===== src/rtl/flash_line_arbiter_if.sv =====
// Fill-request and flash-reader bus for flash_line_arbiter.
// slave = arbiter side, master = requesters plus flash reader.
interface flash_line_arbiter_if #(
  parameter int LINE_SIZE = 128
);
  logic                 req0;
  logic                 req1;
  logic [23:0]          addr0;
  logic [23:0]          addr1;
  logic                 done0;
  logic                 done1;
  logic [LINE_SIZE-1:0] line;
  logic                 err;
  logic                 busy;
  logic                 fr_rd;
  logic [23:0]          fr_addr;
  logic                 fr_done;
  logic [LINE_SIZE-1:0] fr_line;

  modport master (
    output req0, req1, addr0, addr1,
    output fr_done, fr_line,
    input  done0, done1, line, err, busy,
    input  fr_rd, fr_addr
  );

  modport slave (
    input  req0, req1, addr0, addr1,
    input  fr_done, fr_line,
    output done0, done1, line, err, busy,
    output fr_rd, fr_addr
  );
endinterface


===== src/rtl/flash_line_arbiter.sv =====
// Round-robin line-fill arbiter in front of the flash line reader,
// with same-line merging and a WAIT watchdog.
module flash_line_arbiter #(
  parameter int LINE_SIZE = 128,
  parameter int TIMEOUT   = 256
) (
  input  logic               clk,
  input  logic               rst,
  flash_line_arbiter_if.slave bus
);
  localparam int OFS = $clog2(LINE_SIZE / 8);
  localparam int TW  = $clog2(TIMEOUT);

  typedef enum logic [1:0] {
    S_IDLE,
    S_ISSUE,
    S_WAIT,
    S_RESP
  } state_t;

  state_t               r_state;
  logic                 r_lp;
  logic [1:0]           r_owner;
  logic [23:0]          r_fr_addr;
  logic [LINE_SIZE-1:0] r_line;
  logic                 r_err;
  logic [TW-1:0]        r_timer;

  logic                 w_any;
  logic                 w_both;
  logic                 w_win;
  logic                 w_match;
  logic [23-OFS:0]      w_tag0;
  logic [23-OFS:0]      w_tag1;
  logic [23-OFS:0]      w_tagw;
  logic [1:0]           w_own;

  assign w_tag0  = bus.addr0[23:OFS];
  assign w_tag1  = bus.addr1[23:OFS];
  assign w_any   = bus.req0 | bus.req1;
  assign w_both  = bus.req0 & bus.req1;
  // On a tie the port not granted last time wins
  assign w_win   = w_both ? ~r_lp : bus.req1;
  assign w_tagw  = w_win ? w_tag1 : w_tag0;
  assign w_match = w_tag0 == w_tag1;
  assign w_own   = (w_both && w_match) ? 2'b11
                 : (w_win ? 2'b10 : 2'b01);

  always_ff @(posedge clk) begin
    if (rst) begin
      r_state   <= S_IDLE;
      r_lp      <= 1'b1;
      r_owner   <= 2'b00;
      r_fr_addr <= '0;
      r_line    <= '0;
      r_err     <= 1'b0;
      r_timer   <= '0;
    end else begin
      unique case (r_state)
        S_IDLE: begin
          if (w_any) begin
            r_fr_addr <= {w_tagw, {OFS{1'b0}}};
            r_owner   <= w_own;
            r_lp      <= w_win;
            r_state   <= S_ISSUE;
          end
        end
        S_ISSUE: begin
          r_timer <= '0;
          r_state <= S_WAIT;
        end
        S_WAIT: begin
          if (bus.fr_done) begin
            r_line  <= bus.fr_line;
            r_err   <= 1'b0;
            r_state <= S_RESP;
          end else if (r_timer == TW'(TIMEOUT - 1)) begin
            r_err   <= 1'b1;
            r_state <= S_RESP;
          end else begin
            r_timer <= r_timer + 1'b1;
          end
        end
        S_RESP: begin
          r_owner <= 2'b00;
          r_state <= S_IDLE;
        end
        default: r_state <= S_IDLE;
      endcase
    end
  end

  assign bus.done0   = (r_state == S_RESP) & r_owner[0];
  assign bus.done1   = (r_state == S_RESP) & r_owner[1];
  assign bus.fr_rd   = r_state == S_ISSUE;
  assign bus.busy    = r_state != S_IDLE;
  assign bus.fr_addr = r_fr_addr;
  assign bus.line    = r_line;
  assign bus.err     = r_err;
endmodule


===== src/flat_wrapper.sv =====
// flat-port wrapper written by rule: the top's interface ports become plain ports
module flash_line_arbiter_flat 
#(
  parameter int LINE_SIZE = 128,
  parameter int TIMEOUT   = 256
)
  (clk, rst, bus_req0, bus_req1, bus_addr0, bus_addr1, bus_fr_done, bus_fr_line, bus_done0, bus_done1, bus_line, bus_err, bus_busy, bus_fr_rd, bus_fr_addr);
  flash_line_arbiter_if #(.LINE_SIZE(LINE_SIZE)) bus_i ();
  input  logic clk;
  input  logic rst;
  input wire logic [$bits(bus_i.req0)-1:0] bus_req0;
  input wire logic [$bits(bus_i.req1)-1:0] bus_req1;
  input wire logic [$bits(bus_i.addr0)-1:0] bus_addr0;
  input wire logic [$bits(bus_i.addr1)-1:0] bus_addr1;
  input wire logic [$bits(bus_i.fr_done)-1:0] bus_fr_done;
  input wire logic [$bits(bus_i.fr_line)-1:0] bus_fr_line;
  output wire logic [$bits(bus_i.done0)-1:0] bus_done0;
  output wire logic [$bits(bus_i.done1)-1:0] bus_done1;
  output wire logic [$bits(bus_i.line)-1:0] bus_line;
  output wire logic [$bits(bus_i.err)-1:0] bus_err;
  output wire logic [$bits(bus_i.busy)-1:0] bus_busy;
  output wire logic [$bits(bus_i.fr_rd)-1:0] bus_fr_rd;
  output wire logic [$bits(bus_i.fr_addr)-1:0] bus_fr_addr;
  assign bus_i.req0 = bus_req0;
  assign bus_i.req1 = bus_req1;
  assign bus_i.addr0 = bus_addr0;
  assign bus_i.addr1 = bus_addr1;
  assign bus_i.fr_done = bus_fr_done;
  assign bus_i.fr_line = bus_fr_line;
  assign bus_done0 = bus_i.done0;
  assign bus_done1 = bus_i.done1;
  assign bus_line = bus_i.line;
  assign bus_err = bus_i.err;
  assign bus_busy = bus_i.busy;
  assign bus_fr_rd = bus_i.fr_rd;
  assign bus_fr_addr = bus_i.fr_addr;
  flash_line_arbiter #(.LINE_SIZE(LINE_SIZE), .TIMEOUT(TIMEOUT)) u_core (.clk(clk), .rst(rst), .bus(bus_i));
endmodule

===== config.mk =====
export PLATFORM = ihp-sg13g2
export DESIGN_NAME = flash_line_arbiter_flat
export DESIGN_NICKNAME = d
export VERILOG_FILES = /design/src/rtl/flash_line_arbiter_if.sv /design/src/rtl/flash_line_arbiter.sv /design/src/flat_wrapper.sv
export SDC_FILE = /design/constraint.sdc
export NUM_CORES = 1
export LEC_CHECK = 0
export BUFFER_PORTS_ARGS = -buffer_cell sg13g2_buf_2
export CELL_PAD_IN_SITES_DETAIL_PLACEMENT = 0
export CELL_PAD_IN_SITES_GLOBAL_PLACEMENT = 1
export CORE_ASPECT_RATIO = 0.7
export CORE_MARGIN = 20
export CORE_UTILIZATION = 40
export CTS_CLUSTER_SIZE = 6
export DETAILED_ROUTE_END_ITERATION = 10
export PLACE_DENSITY = 0.92
export SETUP_SLACK_MARGIN = 0.2
export SKIP_CTS_REPAIR_TIMING = 1
export SYNTH_ARGS = -nofsm -noshare
export SYNTH_HDL_FRONTEND = slang
export SYNTH_SLANG_ARGS = --single-unit

===== constraint.sdc =====
create_clock -name clk -period 3 [get_ports clk]
set_input_delay 0.15 -clock clk [delete_from_list [all_inputs] [get_ports clk]]
set_output_delay 0.15 -clock clk [all_outputs]
set_load 0.005 [all_outputs]

# == Word-level counts from Yosys, hierarchy flattened ==
# Index checks and enable logic that the tools add are counted.
# op_classes
n_addsub,1
n_mul,0
n_div,0
n_lt_le_gt_ge,0
n_eq_ne,9
shifts,0
muxes,15
bitwise_logic,5
reduce_logical,12
# op_table
operator,n
20-bit == test,1
20-bit two-way mux,1
8-bit two-way mux,2
8-bit case mux with 2 select lines,1
2-bit two-way mux,6
2-bit AND reduction,5
8-bit by 1-bit adder with 8-bit output (second input constant),1
8-bit == test (second input constant),1
2-bit case mux with 4 select lines,1
2-bit nonzero test,4
2-bit == test (second input constant),2
2-bit inequality test (second input constant),2
2-bit case mux with 2 select lines,1
1-bit bitwise AND,3
1-bit two-way mux,3
3-bit by 2-bit inequality test with 1-bit output (second input constant),1
3-bit AND reduction,1
2-bit by 1-bit == test with 1-bit output (second input constant),1
2-bit logical NOT,1
2-bit by 1-bit inequality test with 1-bit output (second input constant),1
1-bit logical AND,1
1-bit inverter,1
1-bit bitwise OR,1
# word_totals
register_bits,162
latchBits,0
ramBits,0
mem_bits_ro,0
inputBits,181
output_inout_bits,157
word_cells,49
memories,0

# == Logic depth before layout (Yosys ltp) ==
# Gate-level depths: netlist of the first run.
# depth
depth_word,6
ltp_mapped,8
mapped_depth_nobuf,5

# == Worst setup path before layout of the first run ==
# No wires, ideal clock.
# synth_timing
path_kind,register -> register
from,register u_core.r_state[1]
to,register u_core.r_line[10] (netlist: u_core.bus.line[10])
setup_time_ns,0.128
arrival_time_ns,0.851
required_time_ns,2.872
path_slack_ns,2.021
path_stages_with_launch,9
path_buffers,4
period_less_slack_ns,0.979
path_cell_list,dfrbpq_1 buf_8 nor2b_2 and2_1 buf_8 buf_16 buf_16 nand2_2 a21oi_2
# synth_between
elab_chain_len,2
# synth_rtl
item,line,source
start: declaration,flash_line_arbiter.sv:21,state_t r_state;
start signal: assignment,flash_line_arbiter.sv:51,r_state <= S_IDLE;
start signal: assignment,flash_line_arbiter.sv:65,r_state <= S_ISSUE;
start signal: assignment,flash_line_arbiter.sv:70,r_state <= S_WAIT;
2-bit == test,flash_line_arbiter.sv:59,unique case (r_state)
2-bit AND reduction (no source line),-,
end signal: assignment,flash_line_arbiter.sv:74,r_line <= bus.fr_line;
end: declaration,flash_line_arbiter.sv:25,logic [LINE_SIZE-1:0] r_line;
# Every way passes these cells.
# A chain may end at the register's enable or synchronous reset.

# == Final worst setup path of the first run ==
# layout_timing
from,register u_core.r_state[1]
to,register u_core.r_line[112] (netlist: u_core.bus.line[112])
# Same word-level chain as after synthesis.

==> results of run 1 <==
flip-flops by register name (all words and copies together), names as in the netlist:
signal	count
u_core.bus.err	1
u_core.bus.fr_addr	20
u_core.bus.line	128
u_core.r_lp	1
u_core.r_owner	2
u_core.r_state	2
u_core.r_timer	8
power breakdown:
part	internal (W)	switching, W
clock network	0.00158	0.000701
registers	0.00305	0.0000320
logic	0.000295	0.000283
total	0.00493	0.00102
critical path, delay by kind of cell, from the launching register on:
kind,cells,cell delay [ns]
AOI/OAI and AO/OA,1,0.05
and+or+nand+nor,3,0.47
buffers and inverters,4,0.87
DFF,1,0.18
cell families (layout without fill, tap and decap cells):
family	Yosys count	after routing
other	2	166
DFF	162	162
AOI/OAI and AO/OA	147	147
and+or+nand+nor	371	371
muxes	24	24
buffers and inverters	71	595
xor gates and xnor gates	20	20
layer usage:
layer | up-vias | part of all wire
Metal5 | - | 0
Metal4 | 0 | 0.020
Metal3 | 92 | 0.43
Metal2 | 3319 | 0.55
Metal1 | 3953 | -
through the flow:
step / total power [W] / util
floorplan: 0.00338 / -
global placement: 0.00356 / 0.508
global route: 0.00613 / 0.608
CTS: 0.00586 / 0.550
finish: 0.00594 / 0.608
detailed placement: 0.00357 / 0.508
synthesized netlist by cell type, drive strengths merged:
master  instances
and2            2
nor4            6
buf            63
a21oi         136
nand2b          3
and4            1
xnor2          17
tielo           1
and3            2
nand2         264
o21ai           6
nor2b           2
inv             8
tiehi           1
dfrbpq        162
mux2           24
a22oi           2
a21o            3
nor3           31
nor2           50
nand3           4
xor2            3
nand4           6
area by class of cell:
class                   instances  share of cell area
multi-input cells             562               0.266
flip-flops and latches        162               0.356
tie cells                     166              0.0541
repair buffers                536               0.254
clock inverters                 2            0.000489
inverters                       8             0.00195
clock buffers                  49              0.0675
cells in the final DEF (no fill, tap or decap):
cell,synthesis,final
a22oi_1,2,2
nand2b_1,2,2
nor2_2,1,1
buf_8,6,33
nand2_2,110,110
tiehi,1,162
xnor2_1,17,17
dlygate4sd3_1,0,131
and3_1,2,2
a21o_1,3,3
nor2_1,49,49
nor4_2,3,3
nand4_1,6,6
and4_1,1,1
inv_1,8,10
nor3_2,2,2
buf_1,23,80
dfrbpq_1,162,162
mux2_1,24,24
a21oi_1,35,35
nand2_1,154,154
a21oi_2,101,101
buf_2,11,325
nor2b_2,2,2
nor3_1,29,29
xor2_1,3,3
tielo,1,4
o21ai_1,6,6
buf_16,11,16
and2_1,2,2
nor4_1,3,3
nand2b_2,1,1
nand3_1,4,4
path summary, 6_finish.rpt:
path | start | slack, ns | cells past startpoint | end
max | u_core.r_state[1] | 1.32 | 8 | u_core.bus.line[112]
min | bus_addr1[21] | 0.07 | 4 | u_core.r_owner[0]
max reg2reg | u_core.r_state[1] | 1.32 | 8 | u_core.bus.line[112]
min reg2reg | u_core.bus.line[85] | 0.30 | 2 | u_core.bus.line[85]
==> results.ini, run 1 <==
[run_status]
status=finished with violations
violations=fanout limit

[sta]
max_freq_mhz=594
grt_setup_unrepaired=false
fin_crit_ns=1.68
fin_skew_ns=0.00347
worst_slack_ns=1.32
hold-worst-slack_ns=0.0689
setup_viol=0
fin_setup_tns_ns=0
worstMarginPinSlew_ns=0.347
finalMaxSlewViolations=0
drv_fanout=1
max_slew_margin=0.862
hold_viol=0
min_period_over_period=0.562

[worst_setup_path]
start_kind=flop
crit_type=flop to flop
max_stage_delay_ns=0.37
cp-end-kind=flop
crit_top_cell=buf_1
critPathArrivalTime_ns=1.93
cp_cell_sequence=nor2b_2 -> and2_1 -> buf_1 -> buf_1 -> buf_1 -> nand2_2 -> a21oi_2 -> dlygate4sd3_1
worstPathRequired_ns=3.25
crit_path_top_delay_cell=dlygate4sd3_1
cp_max_fo=6

[synthesis]
syn_avg_cell_area_sq_um=18.8
ys_ff_latch=162
synth_area_leader_cell=dfrbpq_1
ys_seq_area_frac=0.529
synth_comb_area_leader=simple AND/OR/NAND/NOR gates
synth_xor_area_frac=0.0194
synth_compound_area_frac=0.127
yosys-top-cells-area=dfrbpq_1 53%, a21oi_2 9.8%, nand2_2 8.0%
syn_area_sq_mm=0.0150
synth-simple-area-share=0.220
synthCells=797
synth_cell_types=33
yosysTopAreaCellShare=0.529
synthMuxAreaShare=0.0290
yosysWarnings=1

[finish]
fillers=1824
multi_input_area_sq_mm=0.00592
nets=1666
syn_to_final_growth_pct=48.6
seq_area_sq_mm=0.00794
layout-drive-gt1-share=0.400
diodes=0
fin_area_sq_mm=0.0223
final-instance-count-excl-fill=1485

[route]
wl_metal4_um=777
metal3_length_um=16600
final_antenna_net_count=0
wl_per_cell_um=25.9
first_pass_iters=4
vias=7364
drt-total-wl_um=38500
drtIter0Drc=294
drcViolationCount=0
wl_metal2_um=21100
via_per_inst=4.96

[place]
placed_area_sq_mm=0.0186
dp_cells=1303
dp_slack_ns=1.30
io_buffers=325
gp_congestion=0.600
dp_hpwl_um=29100

[floorplan]
die_x_um=271
core_region_area_sq_mm=0.0367
die_y_um=202
die_area_sq_mm=0.0548
rows=42
start_util=0.409
taps=0
io_pins=338

[global_route]
grt_max_degree=17
grt_pass1_vias=7443
track_usage=0.0827
grt_util_metal4=0
gr-total-overflow=0
antenna_found_initial=0
top_usage_layer=Metal2
metal2_usage=0.191
use_metal3=0.144
grt_first_pass_wirelength_um=52300

[worst_hold_path]
holdCritPathClass=input port to flop

[pwr]
power_density_mw_per_mm2=267
peakVddDrop_uv=5550
leakagePower_nw=1080

[clocking]
cts-root-buf=buf_8
cts_buffer_depth=3
clock_sinks=162
cts_tree=done
htreeDepth=5
numCtsBuffers=49
insertion_delay_ns=0.37
cts.clk_slew.worst_paths_ns=0.03

[flow_run]
drv_cap=0

Note: power is estimated with default switching activity, not from simulation.
==> run 2: changes to the inputs <==
--- a/config.mk
+++ b/config.mk
@@ -5,15 +5,16 @@
 export SDC_FILE = /design/constraint.sdc
 export NUM_CORES = 1
 export LEC_CHECK = 0
+export ABC_AREA = 1
 export BUFFER_PORTS_ARGS = -buffer_cell sg13g2_buf_2
 export CELL_PAD_IN_SITES_DETAIL_PLACEMENT = 0
 export CELL_PAD_IN_SITES_GLOBAL_PLACEMENT = 1
 export CORE_ASPECT_RATIO = 0.7
 export CORE_MARGIN = 20
-export CORE_UTILIZATION = 40
+export CORE_UTILIZATION = 34
 export CTS_CLUSTER_SIZE = 6
 export DETAILED_ROUTE_END_ITERATION = 10
-export PLACE_DENSITY = 0.92
+export PLACE_DENSITY = 0.88
 export SETUP_SLACK_MARGIN = 0.2
 export SKIP_CTS_REPAIR_TIMING = 1
 export SYNTH_ARGS = -nofsm -noshare
==> constraint.sdc (replaced) <==
create_clock -name clk -period 1.38 [get_ports clk]
set_input_delay 0.069 -clock clk [delete_from_list [all_inputs] [get_ports clk]]
set_output_delay 0.069 -clock clk [all_outputs]
set_load 0.005 [all_outputs]
==> results.ini, run 2 <==
[finish]
layout_common_cells=354 x buf_2, 173 x a21oi_1, 169 x dlygate4sd3_1, 162 x tiehi, 160 x dfrbpq_1  ; was 325 x buf_2, 162 x dfrbpq_1, 162 x tiehi, 154 x nand2_1, 131 x dlygate4sd3_1
diodes=0  ; unchanged
syn_to_final_growth_pct=68.2  ; was 48.6%
nets=1768  ; was 1666
mostFrequentLayoutCell=buf_2  ; unchanged
largest_reg_flops=128  ; unchanged
post-route-util=0.585  ; was 0.608
fillers=2023  ; was 1824
layout-drive-gt1-share=0.279  ; was 0.400

[place]
gp_congestion=0.619  ; was 0.600
dp_hpwl_um=29300  ; was 29100 um
io_buffers=325  ; unchanged

[synthesis]
synth_top_flop_cell=dfrbpq_1  ; unchanged
ys_seq_area_frac=0.594  ; was 0.529
syn_area_sq_mm=0.0134  ; was 0.0150 sq mm
yosys-top-cells-area=dfrbpq_1 59%, a21oi_1 12%, o21ai_1 10%  ; was dfrbpq_1 53%, a21oi_2 9.8%, nand2_2 8.0%
synth_cell_types=26  ; was 33
yosysWarnings=1  ; unchanged
synth_comb_area_leader=compound AO/OA/AOI/OAI gates  ; was simple AND/OR/NAND/NOR gates
synth_xor_area_frac=0.0119  ; was 0.0194
synth_compound_area_frac=0.224  ; was 0.127
netlist_top_cells_count=176 x a21oi_1, 162 x dfrbpq_1, 149 x o21ai_1  ; was 162 x dfrbpq_1, 154 x nand2_1, 110 x nand2_2
synthMuxAreaShare=0  ; was 0.0290
synthCells=824  ; was 797
synth-simple-area-share=0.0737  ; was 0.220
ys_ff_latch=162  ; unchanged
synth_area_leader_cell=dfrbpq_1  ; unchanged
yosysTopAreaCellShare=0.594  ; was 0.529
synth_most_common_cell=a21oi_1  ; was dfrbpq_1
syn_avg_cell_area_sq_um=16.2  ; was 18.8 sq um

[pwr]
power_density_mw_per_mm2=597  ; was 267 mW/mm^2
leakagePower_nw=1190  ; was 1080 nW
peakVddDrop_uv=14000  ; was 5550 uV
power_w=0.0134  ; was 0.00594 W

[global_route]
gr-total-overflow=0  ; unchanged
antenna_found_initial=0  ; unchanged
grt_first_pass_wirelength_um=51800  ; was 52300 um
track_usage=0.0795  ; was 0.0827
grt_pass1_vias=7415  ; was 7443
grt_max_degree=17  ; unchanged

[sta]
fin_setup_tns_ns=0  ; unchanged
max_freq_mhz=856  ; was 594 MHz
worstMarginPinSlew_ns=0.238  ; was 0.347 ns
drv_fanout=1  ; unchanged
min_period_over_period=0.847  ; was 0.562
grt_setup_unrepaired=true  ; was false
finalMaxSlewViolations=0  ; unchanged
setup_viol=0  ; unchanged
fin_crit_ns=1.17  ; was 1.68 ns
max_slew_margin=0.905  ; was 0.862
fin_skew_ns=0.00741  ; was 0.00347 ns
hold_viol=0  ; unchanged

[clocking]
insertion_delay_ns=0.37  ; about the same
cts_tree=done  ; unchanged
clock_sinks=162  ; unchanged
cts_buffer_depth=3  ; unchanged
cts.clk_slew.worst_paths_ns=0.03  ; about the same
cts-root-buf=buf_8  ; unchanged
htreeDepth=5  ; unchanged
numCtsBuffers=49  ; unchanged

[flow_run]
drv_cap=0  ; unchanged

[floorplan]
rows=43  ; was 42
die_x_um=277  ; was 271 um
die_y_um=206  ; was 202 um
taps=0  ; unchanged
die_area_sq_mm=0.0570  ; was 0.0548 sq mm
start_util=0.348  ; was 0.409
io_pins=338  ; unchanged
core_region_area_sq_mm=0.0385  ; was 0.0367 sq mm

[worst_setup_path]
crit_top_cell=buf_8  ; was buf_1
crit_type=flop to flop  ; unchanged
cp-end-kind=flop  ; unchanged
cp_max_fo=8  ; was 6
start_kind=flop  ; unchanged
cp_cell_sequence=inv_1 -> nor2_1 -> inv_2 -> nor2b_2 -> buf_8 -> buf_8 -> buf_2 -> o21ai_1 -> a21oi_1  ; was nor2b_2 -> and2_1 -> buf_1 -> buf_1 -> buf_1 -> nand2_2 -> a21oi_2 -> dlygate4sd3_1
max_stage_delay_ns=0.19  ; was 0.37 ns
critPathArrivalTime_ns=1.39  ; was 1.93 ns
crit_path_top_delay_cell=dfrbpq_1  ; was dlygate4sd3_1
critical_path.top_delay_family=buffers and inverters  ; unchanged
worstPathRequired_ns=1.60  ; was 3.25 ns
critPathBufInv=5  ; was 4

[route]
via_per_inst=4.96  ; about the same
final_antenna_net_count=0  ; unchanged
drt-total-wl_um=40000  ; was 38500 um
wl_per_cell_um=25.2  ; was 25.9 um
vias=7877  ; was 7364
first_pass_iters=4  ; unchanged
drtIter0Drc=357  ; was 294
drcViolationCount=0  ; unchanged

[run_status]
status=finished with violations  ; unchanged
violations=fanout limit  ; unchanged

[worst_hold_path]
holdCritPathClass=input port to flop  ; unchanged

[run 2: kinds of logic (layout without fill, tap and decap cells)]
logic type      after synthesis  after routing
simple gates                117            117
flops                       162            162
buf+inv                     203            802
xor+xnor                     11             11
compound gates              329            329
other cells                   2            166
[run 2: layout make-up]
type | count | area (sq um) | area share
timing repair buffer | 607 | 6850 | 0.305
sequential | 162 | 7940 | 0.353
inverter | 144 | 789 | 0.0351
clock buffer | 49 | 1500 | 0.0669
tie | 166 | 1200 | 0.0536
clock inverter | 2 | 10.9 | 0.000484
multi-input combinational | 457 | 4180 | 0.186
[run 2: power breakdown]
group          switching (W)  internal [W]  total (W)
combinational       0.000701      0.000817    0.00152
clock                0.00156       0.00344    0.00500
sequential          0.000117       0.00679    0.00691
total                0.00238        0.0110     0.0134
[run 2: worst paths after layout]
check	startpoint	end	slack (ns)	depth (start not counted)
worst max-delay path	u_core.r_state[1]	u_core.bus.line[43]	0.21	9
worst min-delay path	bus_req0	u_core.r_state[0]	0.06	5
worst max register to register	u_core.r_state[1]	u_core.bus.line[43]	0.21	9
worst min register to register	u_core.r_state[0]	u_core.r_state[0]	0.30	1
[run 2: per-layer routing]
metal | vias to the layer above | GRT usage | wire (um) | part of all wire
Metal4 | 4 | 0 | 686 | 0.017
Metal3 | 153 | 0.136 | 16700 | 0.42
Metal5 | - | 0 | 56 | 0.0014
Metal1 | 4178 | - | - | -
Metal2 | 3542 | 0.188 | 22500 | 0.56
[run 2: worst reg2reg max path, stage delays in order, from the launching register on]
cell and delay (ns):
dfrbpq_1 0.19, inv_1 0.05, nor2_1 0.09, inv_2 0.05
nor2b_2 0.09, buf_8 0.12, buf_8 0.09, buf_2 0.12
o21ai_1 0.10, a21oi_1 0.13
[run 2: metrics by stage]
stage	std cells	cell area, sq um	setup slack, ns	hold WS (ns)
3_5_place_dp	1361	18000	0.192	0.216
2_1_floorplan	988	14600	0.313	0.168
5_1_grt	1587	22500	0.143	0.0575
4_1_cts	1412	19600	0.177	-0.182
3_3_place_gp	1360	18000	0.213	0.210
6_report	1587	22500	0.212	0.0578
==> run 3: changes to the inputs <==
--- a/config.mk
+++ b/config.mk
@@ -5,13 +5,13 @@
 export SDC_FILE = /design/constraint.sdc
 export NUM_CORES = 1
 export LEC_CHECK = 0
-export ABC_AREA = 1
+export ABC_AREA = 0
 export BUFFER_PORTS_ARGS = -buffer_cell sg13g2_buf_2
 export CELL_PAD_IN_SITES_DETAIL_PLACEMENT = 0
 export CELL_PAD_IN_SITES_GLOBAL_PLACEMENT = 1
 export CORE_ASPECT_RATIO = 0.7
 export CORE_MARGIN = 20
-export CORE_UTILIZATION = 34
+export CORE_UTILIZATION = 36
 export CTS_CLUSTER_SIZE = 6
 export DETAILED_ROUTE_END_ITERATION = 10
 export PLACE_DENSITY = 0.88
==> constraint.sdc (replaced) <==
create_clock -name clk -period 1 [get_ports clk]
set_input_delay 0.05 -clock clk [delete_from_list [all_inputs] [get_ports clk]]
set_output_delay 0.05 -clock clk [all_outputs]
set_load 0.005 [all_outputs]
==> results.ini, run 3 (same netlist as run 1, synthesis figures left out) <==
[route]
wl_per_cell_um=27.1  ; was 25.2 um
vias=7795  ; was 7877
final_antenna_net_count=0  ; unchanged
first_pass_iters=4  ; unchanged
via_per_inst=4.95  ; was 4.96
drtIter0Drc=283  ; was 357
drcViolationCount=0  ; unchanged
drt-total-wl_um=42700  ; was 40000 um

[flow_run]
drv_cap=0  ; unchanged

[global_route]
antenna_found_initial=0  ; unchanged
gr-total-overflow=0  ; unchanged
track_usage=0.0785  ; was 0.0795
grt_first_pass_wirelength_um=54000  ; was 51800 um
grt_pass1_vias=7648  ; was 7415
grt_max_degree=17  ; unchanged

[worst_setup_path]
crit_path_end=u_core.bus.line[67]  ; was u_core.bus.line[43]
rr_worst_depth=7  ; was 9
worstReg2RegEnd=u_core.bus.line[67]  ; was u_core.bus.line[43]
crit_type=flop to flop  ; unchanged
critPathArrivalTime_ns=1.27  ; was 1.39 ns
worstPathRequired_ns=1.24  ; was 1.60 ns
start_kind=flop  ; unchanged
startpoint=u_core.r_state[1]  ; unchanged
cp_max_fo=8  ; unchanged
reg2reg_slack_ns=-0.03  ; was 0.21 ns
cp-end-kind=flop  ; unchanged
timing.rr.start=u_core.r_state[1]  ; unchanged

[finish]
post-route-util=0.640  ; was 0.585
nets=1755  ; was 1768
layout-drive-gt1-share=0.545  ; was 0.279
layout_common_cells=347 x buf_2, 196 x nand2_2, 162 x tiehi, 157 x dfrbpq_1, 147 x dlygate4sd3_1  ; was 354 x buf_2, 173 x a21oi_1, 169 x dlygate4sd3_1, 162 x tiehi, 160 x dfrbpq_1
syn_to_final_growth_pct=72.7  ; was 68.2%
largest_reg_flops=128  ; unchanged
final-instance-count-excl-fill=1575  ; was 1587
mostFrequentLayoutCell=buf_2  ; unchanged
diodes=0  ; unchanged

[clocking]
numCtsBuffers=49  ; unchanged
cts_buffer_depth=3  ; unchanged
cts_tree=done  ; unchanged
htreeDepth=5  ; unchanged
clock_sinks=162  ; unchanged
insertion_delay_ns=0.37  ; about the same
cts-root-buf=buf_8  ; unchanged
cts.clk_slew.worst_paths_ns=0.03  ; about the same

[pwr]
leakagePower_nw=1190  ; about the same
power_density_mw_per_mm2=723  ; was 597 mW/mm^2
power_w=0.0187  ; was 0.0134 W
peakVddDrop_uv=16300  ; was 14000 uV

[place]
dp_hpwl_um=30800  ; was 29300 um
dp_cells=1339  ; was 1361
gp_congestion=0.608  ; was 0.619
io_buffers=325  ; unchanged

[run_status]
status=finished with violations  ; unchanged
violations=hold timing, fanout limit, setup timing  ; was fanout limit

[sta]
finalMaxSlewViolations=0  ; unchanged
setup_viol=14  ; was 0
fin_setup_tns_ns=-0.185  ; was 0 ns
drv_fanout=1  ; unchanged
hold-worst-slack_ns=-0.00848  ; was 0.0578 ns
worstMarginPinSlew_ns=0.262  ; was 0.238 ns
hold_viol=1  ; was 0
max_slew_margin=0.895  ; was 0.905
min_period_over_period=1.03  ; was 0.847
worst_slack_ns=-0.0287  ; was 0.212 ns
fin_skew_ns=0.00378  ; was 0.00741 ns
max_freq_mhz=972  ; was 856 MHz
fin_crit_ns=1.03  ; was 1.17 ns
grt_setup_unrepaired=true  ; unchanged

[floorplan]
rows=44  ; was 43
core_region_area_sq_mm=0.0405  ; was 0.0385 sq mm
die_area_sq_mm=0.0598  ; was 0.0570 sq mm
die_y_um=211  ; was 206 um
io_pins=338  ; unchanged
taps=0  ; unchanged
die_x_um=284  ; was 277 um
start_util=0.370  ; was 0.348

[worst_hold_path]
holdCritPathClass=input port to flop  ; unchanged

==> run 3: worst max-delay path, cell delays in order (launching register included) <==
cell      delay [ns]
dfrbpq_2        0.19
nor2b_2         0.13
and2_2          0.16
buf_16          0.11
buf_16          0.09
buf_16          0.08
nand2_2         0.06
a21oi_2         0.08
==> run 3: final cells by class <==
type                            instances  area [sq um]
Timing Repair Buffer                  625          8540
Multi-Input combinational cell        562          6620
Fill cell                            1892         14600
Inverter                                8          58.1
Sequential cell                       162          7950
Clock inverter                          2          10.9
Clock buffer                           50          1510
Tie cell                              166          1200
==> run 3: routing by layer <==
layer,part of all wire,global-route usage,vias up,wire [um]
Metal1,-,-,4147,-
Metal4,0.016,0,2,673
Metal5,0.00045,0,-,19
Metal3,0.43,0.139,114,18400
Metal2,0.55,0.179,3532,23600
==> run 3: metrics by stage <==
step	setup slack [ns]	instance area, sq um
after floorplan	0.0259	16300
after global placement	-0.0571	19500
after detailed placement	-0.157	19500
after CTS	-0.279	21100
after global routing	-0.0979	25900
final	-0.0287	25900
==> run 3: how the worst min path moves through the flow <==
stage | slack, ns | cells past startpoint | endpoint | from
after detailed placement | 0.22 | 3 | u_core.bus.line[100] | bus_fr_line[100]
after floorplan | 0.15 | 2 | u_core.bus.line[76] | bus_fr_line[76]
after CTS | -0.17 | 3 | u_core.bus.line[96] | bus_fr_line[96]
after global routing | -0.0003 | 4 | u_core.bus.fr_addr[21] | bus_addr1[21]
after global placement | 0.22 | 3 | u_core.bus.line[101] | bus_fr_line[101]
final | -0.008 | 3 | u_core.r_state[0] | bus_fr_done
==> run 3: power breakdown <==
part | internal (W) | switching, W
Sequential | 0.00915 | 0.000121
Combinational | 0.00145 | 0.00106
Clock | 0.00476 | 0.00219
